===== src/rtl/instr_encoder_pkg.sv =====
// Shared types for the RV32I instruction encoder: class enum, opcode constants, FSM states.
package instr_enc_pkg;

  typedef enum logic [2:0] {
    CLS_R     = 3'd0,
    CLS_I     = 3'd1,
    CLS_L     = 3'd2,
    CLS_S     = 3'd3,
    CLS_B     = 3'd4,
    CLS_LUI   = 3'd5,
    CLS_AUIPC = 3'd6
  } instr_class_e;

  localparam logic [6:0] OP_R     = 7'b0110011;
  localparam logic [6:0] OP_I     = 7'b0010011;
  localparam logic [6:0] OP_L     = 7'b0000011;
  localparam logic [6:0] OP_S     = 7'b0100011;
  localparam logic [6:0] OP_B     = 7'b1100011;
  localparam logic [6:0] OP_LUI   = 7'b0110111;
  localparam logic [6:0] OP_AUIPC = 7'b0010111;

  typedef enum logic [1:0] {
    ST_IDLE = 2'd0,
    ST_LOAD = 2'd1,
    ST_FULL = 2'd2,
    ST_DONE = 2'd3
  } enc_state_e;

  // True when v is representable as a signed value of 'bits' bits.
  function automatic logic fits_signed(input logic [31:0] v, input int unsigned bits);
    logic [31:0] upper;
    upper = 32'($signed(v) >>> (bits - 1));
    return (upper == 32'hFFFF_FFFF) || (upper == 32'h0000_0000);
  endfunction

endpackage


===== src/rtl/instr_encoder_if.sv =====
// Request / instruction-memory write bundle between the loader front end and instr_encoder.
interface instr_encoder_if #(
  parameter int unsigned DEPTH = 256
) ();
  localparam int unsigned CW = $clog2(DEPTH + 1);

  logic          i_Start;
  logic          i_Done;
  logic          i_Valid;
  logic          o_Ready;
  logic [2:0]    i_Class;
  logic [4:0]    i_Rd;
  logic [4:0]    i_Rs1;
  logic [4:0]    i_Rs2;
  logic [2:0]    i_Funct3;
  logic [6:0]    i_Funct7;
  logic [31:0]   i_Imm;
  logic          o_IMemWe;
  logic [31:0]   o_IMemAddr;
  logic [31:0]   o_IMemData;
  logic [CW-1:0] o_Count;
  logic          o_Err;
  logic          o_Busy;
  logic          o_Done;

  modport master (
    output i_Start, i_Done, i_Valid, i_Class, i_Rd, i_Rs1, i_Rs2, i_Funct3, i_Funct7, i_Imm,
    input  o_Ready, o_IMemWe, o_IMemAddr, o_IMemData, o_Count, o_Err, o_Busy, o_Done
  );

  modport slave (
    input  i_Start, i_Done, i_Valid, i_Class, i_Rd, i_Rs1, i_Rs2, i_Funct3, i_Funct7, i_Imm,
    output o_Ready, o_IMemWe, o_IMemAddr, o_IMemData, o_Count, o_Err, o_Busy, o_Done
  );
endinterface


===== src/rtl/instr_encoder_field_pack.sv =====
// Combinational class/field to RV32I word packer with a request-valid flag.
// INSTR_ENCODER_IMM_CHECK_EN adds immediate range checking to the valid flag.
module instr_field_pack
  import instr_enc_pkg::*;
(
  input  logic [2:0]  class_i,
  input  logic [4:0]  rd_i,
  input  logic [4:0]  rs1_i,
  input  logic [4:0]  rs2_i,
  input  logic [2:0]  funct3_i,
  input  logic [6:0]  funct7_i,
  input  logic [31:0] imm_i,
  output logic [31:0] word_o,
  output logic        valid_o
);

  logic class_ok_c;
  logic range_ok_c;

  always_comb begin
    word_o     = '0;
    class_ok_c = 1'b1;
    case (instr_class_e'(class_i))
      CLS_R:     word_o = {funct7_i, rs2_i, rs1_i, funct3_i, rd_i, OP_R};
      CLS_I:     word_o = {imm_i[11:0], rs1_i, funct3_i, rd_i, OP_I};
      CLS_L:     word_o = {imm_i[11:0], rs1_i, funct3_i, rd_i, OP_L};
      CLS_S:     word_o = {imm_i[11:5], rs2_i, rs1_i, funct3_i, imm_i[4:0], OP_S};
      CLS_B:     word_o = {imm_i[12], imm_i[10:5], rs2_i, rs1_i, funct3_i,
                           imm_i[4:1], imm_i[11], OP_B};
      CLS_LUI:   word_o = {imm_i[31:12], rd_i, OP_LUI};
      CLS_AUIPC: word_o = {imm_i[31:12], rd_i, OP_AUIPC};
      default:   class_ok_c = 1'b0;
    endcase
  end

`ifdef INSTR_ENCODER_IMM_CHECK_EN
  always_comb begin
    range_ok_c = 1'b1;
    case (instr_class_e'(class_i))
      CLS_I, CLS_L, CLS_S: range_ok_c = fits_signed(imm_i, 12);
      CLS_B:               range_ok_c = fits_signed(imm_i, 13) && !imm_i[0];
      CLS_LUI, CLS_AUIPC:  range_ok_c = (imm_i[11:0] == 12'd0);
      default:             range_ok_c = 1'b1;
    endcase
  end
`else
  logic unused_imm_c;
  assign unused_imm_c = imm_i[0];
  assign range_ok_c   = 1'b1;
`endif

  assign valid_o = class_ok_c && range_ok_c;

endmodule


===== src/rtl/instr_encoder.sv =====
// Session FSM, address/count tracking and registered instruction-memory write port.
// Build option INSTR_ENCODER_IMM_CHECK_EN enables immediate range rejection in the packer.
module instr_encoder
  import instr_enc_pkg::*;
#(
  parameter logic [31:0] BASE_ADDR = 32'h0000_0000,
  parameter int unsigned DEPTH     = 256
) (
  input  logic     i_clk,
  input  logic     i_rst,
  instr_encoder_if.slave bus
);

  localparam int unsigned     CW      = $clog2(DEPTH + 1);
  localparam logic [CW-1:0]   LAST_C  = CW'(DEPTH - 1);

  enc_state_e    state_q, state_d;
  logic [CW-1:0] count_q, count_d;
  logic [31:0]   addr_q, addr_d;
  logic [31:0]   mem_addr_q, mem_addr_d;
  logic [31:0]   mem_data_q, mem_data_d;
  logic          we_q, we_d;
  logic          err_q, err_d;
  logic          ready_q, ready_d;
  logic          busy_q, busy_d;
  logic          done_q, done_d;

  logic [31:0]   word_c;
  logic          pack_valid_c;
  logic          accept_c;
  logic          write_c;
  logic          restart_c;

  instr_field_pack u_pack (
    .class_i  (bus.i_Class),
    .rd_i     (bus.i_Rd),
    .rs1_i    (bus.i_Rs1),
    .rs2_i    (bus.i_Rs2),
    .funct3_i (bus.i_Funct3),
    .funct7_i (bus.i_Funct7),
    .imm_i    (bus.i_Imm),
    .word_o   (word_c),
    .valid_o  (pack_valid_c)
  );

  assign accept_c  = (state_q == ST_LOAD) && bus.i_Valid;
  assign write_c   = accept_c && pack_valid_c;
  assign restart_c = ((state_q == ST_IDLE) || (state_q == ST_DONE)) && bus.i_Start;

  // State register
  always_ff @(posedge i_clk) begin
    if (i_rst) state_q <= ST_IDLE;
    else       state_q <= state_d;
  end

  // Next-state logic; i_Done takes priority over filling the last slot
  always_comb begin
    state_d = state_q;
    case (state_q)
      ST_IDLE: if (bus.i_Start) state_d = ST_LOAD;
      ST_LOAD: begin
        if (bus.i_Done)                          state_d = ST_DONE;
        else if (write_c && (count_q == LAST_C)) state_d = ST_FULL;
      end
      ST_FULL: if (bus.i_Done)  state_d = ST_DONE;
      ST_DONE: if (bus.i_Start) state_d = ST_LOAD;
      default: state_d = ST_IDLE;
    endcase
  end

  // Output and datapath next values
  always_comb begin
    count_d    = count_q;
    addr_d     = addr_q;
    mem_addr_d = mem_addr_q;
    mem_data_d = mem_data_q;
    we_d       = write_c;
    err_d      = accept_c && !pack_valid_c;
    ready_d    = (state_d == ST_LOAD);
    busy_d     = (state_d == ST_LOAD) || (state_d == ST_FULL);
    done_d     = (state_d == ST_DONE);
    if (restart_c) begin
      count_d = '0;
      addr_d  = BASE_ADDR;
    end
    if (write_c) begin
      mem_addr_d = addr_q;
      mem_data_d = word_c;
      addr_d     = addr_q + 32'd4;
      count_d    = count_q + CW'(1);
    end
  end

  always_ff @(posedge i_clk) begin
    if (i_rst) begin
      count_q    <= '0;
      addr_q     <= BASE_ADDR;
      mem_addr_q <= BASE_ADDR;
      mem_data_q <= '0;
      we_q       <= 1'b0;
      err_q      <= 1'b0;
      ready_q    <= 1'b0;
      busy_q     <= 1'b0;
      done_q     <= 1'b0;
    end else begin
      count_q    <= count_d;
      addr_q     <= addr_d;
      mem_addr_q <= mem_addr_d;
      mem_data_q <= mem_data_d;
      we_q       <= we_d;
      err_q      <= err_d;
      ready_q    <= ready_d;
      busy_q     <= busy_d;
      done_q     <= done_d;
    end
  end

  assign bus.o_Ready    = ready_q;
  assign bus.o_IMemWe   = we_q;
  assign bus.o_IMemAddr = mem_addr_q;
  assign bus.o_IMemData = mem_data_q;
  assign bus.o_Count    = count_q;
  assign bus.o_Err      = err_q;
  assign bus.o_Busy     = busy_q;
  assign bus.o_Done     = done_q;

endmodule


===== src/flat_wrapper.sv =====
// flat-port wrapper written by rule: the top's interface ports become plain ports
module instr_encoder_flat import instr_enc_pkg::*;
#(
  parameter logic [31:0] BASE_ADDR = 32'h0000_0000,
  parameter int unsigned DEPTH     = 256
)
  (i_clk, i_rst, bus_i_Start, bus_i_Done, bus_i_Valid, bus_i_Class, bus_i_Rd, bus_i_Rs1, bus_i_Rs2, bus_i_Funct3, bus_i_Funct7, bus_i_Imm, bus_o_Ready, bus_o_IMemWe, bus_o_IMemAddr, bus_o_IMemData, bus_o_Count, bus_o_Err, bus_o_Busy, bus_o_Done);
  instr_encoder_if #(.DEPTH(DEPTH)) bus_i ();
  input  logic i_clk;
  input  logic i_rst;
  input wire logic [$bits(bus_i.i_Start)-1:0] bus_i_Start;
  input wire logic [$bits(bus_i.i_Done)-1:0] bus_i_Done;
  input wire logic [$bits(bus_i.i_Valid)-1:0] bus_i_Valid;
  input wire logic [$bits(bus_i.i_Class)-1:0] bus_i_Class;
  input wire logic [$bits(bus_i.i_Rd)-1:0] bus_i_Rd;
  input wire logic [$bits(bus_i.i_Rs1)-1:0] bus_i_Rs1;
  input wire logic [$bits(bus_i.i_Rs2)-1:0] bus_i_Rs2;
  input wire logic [$bits(bus_i.i_Funct3)-1:0] bus_i_Funct3;
  input wire logic [$bits(bus_i.i_Funct7)-1:0] bus_i_Funct7;
  input wire logic [$bits(bus_i.i_Imm)-1:0] bus_i_Imm;
  output wire logic [$bits(bus_i.o_Ready)-1:0] bus_o_Ready;
  output wire logic [$bits(bus_i.o_IMemWe)-1:0] bus_o_IMemWe;
  output wire logic [$bits(bus_i.o_IMemAddr)-1:0] bus_o_IMemAddr;
  output wire logic [$bits(bus_i.o_IMemData)-1:0] bus_o_IMemData;
  output wire logic [$bits(bus_i.o_Count)-1:0] bus_o_Count;
  output wire logic [$bits(bus_i.o_Err)-1:0] bus_o_Err;
  output wire logic [$bits(bus_i.o_Busy)-1:0] bus_o_Busy;
  output wire logic [$bits(bus_i.o_Done)-1:0] bus_o_Done;
  assign bus_i.i_Start = bus_i_Start;
  assign bus_i.i_Done = bus_i_Done;
  assign bus_i.i_Valid = bus_i_Valid;
  assign bus_i.i_Class = bus_i_Class;
  assign bus_i.i_Rd = bus_i_Rd;
  assign bus_i.i_Rs1 = bus_i_Rs1;
  assign bus_i.i_Rs2 = bus_i_Rs2;
  assign bus_i.i_Funct3 = bus_i_Funct3;
  assign bus_i.i_Funct7 = bus_i_Funct7;
  assign bus_i.i_Imm = bus_i_Imm;
  assign bus_o_Ready = bus_i.o_Ready;
  assign bus_o_IMemWe = bus_i.o_IMemWe;
  assign bus_o_IMemAddr = bus_i.o_IMemAddr;
  assign bus_o_IMemData = bus_i.o_IMemData;
  assign bus_o_Count = bus_i.o_Count;
  assign bus_o_Err = bus_i.o_Err;
  assign bus_o_Busy = bus_i.o_Busy;
  assign bus_o_Done = bus_i.o_Done;
  instr_encoder #(.BASE_ADDR(BASE_ADDR), .DEPTH(DEPTH)) u_core (.i_clk(i_clk), .i_rst(i_rst), .bus(bus_i));
endmodule

===== config.mk =====
export PLATFORM = ihp-sg13g2
export DESIGN_NAME = instr_encoder_flat
export DESIGN_NICKNAME = d
export VERILOG_FILES = /design/src/rtl/instr_encoder_pkg.sv /design/src/rtl/instr_encoder_if.sv /design/src/rtl/instr_encoder_field_pack.sv /design/src/rtl/instr_encoder.sv /design/src/flat_wrapper.sv
export SDC_FILE = /design/constraint.sdc
export NUM_CORES = 1
export LEC_CHECK = 0
export CAP_MARGIN = 25
export CORE_MARGIN = 24
export CORE_UTILIZATION = 60
export DETAILED_ROUTE_END_ITERATION = 6
export DONT_BUFFER_PORTS = 1
export GPL_TIMING_DRIVEN = 0
export PLACE_DENSITY_LB_ADDON = 0.2
export SLEW_MARGIN = 10
export SYNTH_ARGS = -nofsm -noshare
export SYNTH_HDL_FRONTEND = slang
export SYNTH_SLANG_ARGS = --single-unit
export TNS_END_PERCENT = 5

===== constraint.sdc =====
create_clock -name i_clk -period 2.7 [get_ports i_clk]
set_input_delay 0.81 -clock i_clk [delete_from_list [all_inputs] [get_ports i_clk]]
set_output_delay 0.81 -clock i_clk [all_outputs]
set_load 0.01 [all_outputs]

==> flow_summary.ini <==
[outcome]
outcome = complete, but fails checks
failed_checks = max-fanout violations

[detailed_routing]
drt_iter0_markers = 347
drcViolationCount = 0
wl_mm = 24.2
wl_per_cell_um = 29.2
avgViaCountPerCell = 6.16
final_antenna_net_count = 0
dr.pass1.iters = 4
via_count = 5094

[setup_path]
critPathSlowestCell = buf_1
setup.worst_path.class = in2reg
worstPathArrival_ps = 2240
critPathRequiredTime_ps = 2910
reg2reg_depth = 11
cp-startpoint = bus_i_Class[1]
r2r_setup_slack_ps = 1000
cp_max_fo = 8
path_cells = buf_4 -> and3_1 -> buf_2 -> or2_1 -> buf_1 -> buf_1 -> and2_1 -> buf_1 -> buf_1 -> o21ai_1 -> a21oi_1
r2r-start = u_core.state_q[1]
crit_end = u_core.addr_q[4]
worst_setup_path_end_kind = register
startpoint_type = input port
r2r_end = u_core.addr_q[4]
slowest_delay_ps = 220
cp_common_cell = buf_1

[clock_network]
clk_path_buf_depth = 2
postCtsSetupBuffers = 0
clk_latency_ps = 340
root_buffer = buf_4
hold_buffers = 0
clkTransAtPathRegs_ps = 40
tritoncts = done
cts_resized = 0
numCtsBuffers = 17
cts_sinks = 106
htreeDepth = 4

[global_routing]
busiest_layer = Metal2
use_metal4_pct = 0.0427
gr-usage-metal3_pct = 16.3
grt_use_total_pct = 10.3
grt_max_degree = 17
use_metal2_pct = 26.1
grt-ovfl-total = 0
grt_pass1_vias = 4928
grt_pass1_wl_mm = 36.6
grt_antenna_before_repair = 0

[floorplan]
die_y_um = 179
fp.dieW_um = 179
die-area_um2 = 32000
num_rows = 33
start_util_pct = 63.0
taps = 0
coreArea_um2 = 16300
io_pins = 143

[pwr]
irDropWorstVdd_uv = 27400
p_leak_nw = 330
p_per_area_nw_per_um2 = 276

[placement]
hpwlAfterDp_mm = 19.9
gp_congestion = 0.581
portBuffers = 0

[logic_synthesis]
avgSynthCellArea_um2 = 15.6
synthSimpleGateAreaFrac_pct = 23.0
synth_warnings = 1
ys_ff_latch = 106
synth-xor-area-share_pct = 0.707
synth_compound_area_share_pct = 15.0
netlist_instances = 657
ys_types = 33
muxShareOfSynthArea_pct = 4.77
yosys_most_used_dff = dfrbpq_1
netlist_area_um2 = 10300
synth.yosys.seq_area_share_pct = 50.6
synth_comb_area_leader = simple AND/OR/NAND/NOR gates

[sta]
rsz0062_at_grt = no
clock-skew-final_ps = 8.30
clock.fmax_mhz = 491
setup_viol = 0
maxSlewHeadroom_pct = 79.2
hold_viol = 0
drv_slew = 0
timing.final.crit_share_pct = 75.4
finalSetupTns_ps = 0
fin_crit_ps = 2040
tightest_slew_ps = 521
drv_fanout = 1

[final_layout]
nNetsFinal = 888
area_growth_pct = 14.5
layout-drive-gt1-share_pct = 3.99
n_antenna_cell = 0
fin_util_pct = 72.2

[min_path]
hold_path_class = reg2reg

[flow_run]
drv_cap = 0
layout by cell type (no fill, tap or decap), drive strengths merged, types with 2 or more instances in the layout:
cell type	n
tiehi	106
inv	20
nor4	9
nand2b	11
or4	6
nand4	12
a22oi	21
xnor2	3
nand3	27
nor3	8
a21oi	95
nand3b	3
and2	14
nor2	42
xor2	2
nand2	126
o21ai	47
buf	116
or2	12
or3	2
nor2b	4
mux2	27
tielo	3
dfrbpq	106
and3	2
sequential cells by signal (all words and copies together) (netlist names):
name                   count
u_core.addr_q             30
u_core.bus.o_Done          1
u_core.state_q             2
u_core.bus.o_Ready         1
u_core.bus.o_IMemData     30
u_core.bus.o_Err           1
u_core.bus.o_Busy          1
u_core.bus.o_IMemWe        1
u_core.bus.o_IMemAddr     30
u_core.bus.o_Count         9
kinds of logic (layout without fill, tap and decap cells):
| group | count (synthesis) | after routing |
|---|---|---|
| AOI/OAI and AO/OA | 165 | 165 |
| xor gates and xnor gates | 5 | 5 |
| buffers and inverters | 73 | 136 |
| DFF | 106 | 106 |
| muxes | 27 | 27 |
| other | 2 | 109 |
| and+or+nand+nor | 279 | 279 |
final cells by class:
class | instances | area (um2)
buffer | 59 | 513
fill | 785 | 4530
multi-input combinational | 476 | 4470
sequential | 106 | 5190
clock buffer | 17 | 392
timing repair buffer | 40 | 290
tie | 109 | 791
clock inverter | 6 | 32.7
inverter | 14 | 76.2
Yosys cell counts, types with 14 or more instances:
cell type / n / area (um2)
o21ai_1: 47 / 426
buf_1: 48 / 348
nand2_1: 124 / 900
nor2_1: 42 / 305
dfrbpq_1: 106 / 5190
and2_1: 14 / 127
nand3_1: 27 / 245
a22oi_1: 21 / 228
a21oi_1: 95 / 862
mux2_1: 27 / 490
inv_1: 14 / 76.2
per-layer routing:
| metal | part of all wire, % | up-vias | wire length, um |
|---|---|---|---|
| Metal5 | 0.050 | - | 12 |
| Metal4 | 4.6 | 4 | 1120 |
| Metal3 | 44 | 223 | 10700 |
| Metal2 | 51 | 2297 | 12300 |
| Metal1 | - | 2570 | - |
how the worst min path moves through the flow:
| stage | endpoint | cells past startpoint | slack, ps | startpoint |
|---|---|---|---|---|
| after floorplan | u_core.bus.o_IMemAddr[31] | 2 | 280 | u_core.addr_q[31] |
| after global placement | u_core.bus.o_IMemAddr[30] | 2 | 300 | u_core.addr_q[30] |
| after detailed placement | u_core.bus.o_IMemAddr[31] | 2 | 320 | u_core.addr_q[31] |
| after CTS | u_core.bus.o_IMemAddr[26] | 2 | 320 | u_core.addr_q[26] |
| after global routing | u_core.bus.o_IMemAddr[26] | 2 | 340 | u_core.addr_q[26] |
| final | u_core.bus.o_IMemAddr[20] | 2 | 330 | u_core.bus.o_IMemAddr[20] |
per-stage QoR:
stage               cell area [um2]  power, mW  setup slack (ps)  cells  hold WS (ps)
CTS                           11800       3.25               715    827           322
floorplan                     11000       2.36               798    764           283
finish                        11800       3.25               664    827           327
global placement              11000       2.41               601    764           304
global route                  11800       3.34               585    827           345
detailed placement            11300       2.44               368    804           315
report_power, final:
part	internal, mW	total, mW	switching, mW
Combinational	0.0753	0.228	0.153
Sequential	2.16	2.19	0.0240
Clock	0.454	0.830	0.375
worst max-delay path: cells and delay by family:
family | cells | cell delay [ps]
buffers and inverters | 6 | 870
AOI/OAI and AO/OA | 2 | 210
and+or+nand+nor | 3 | 350
No activity file was read; power rests on OpenSTA's default activity.
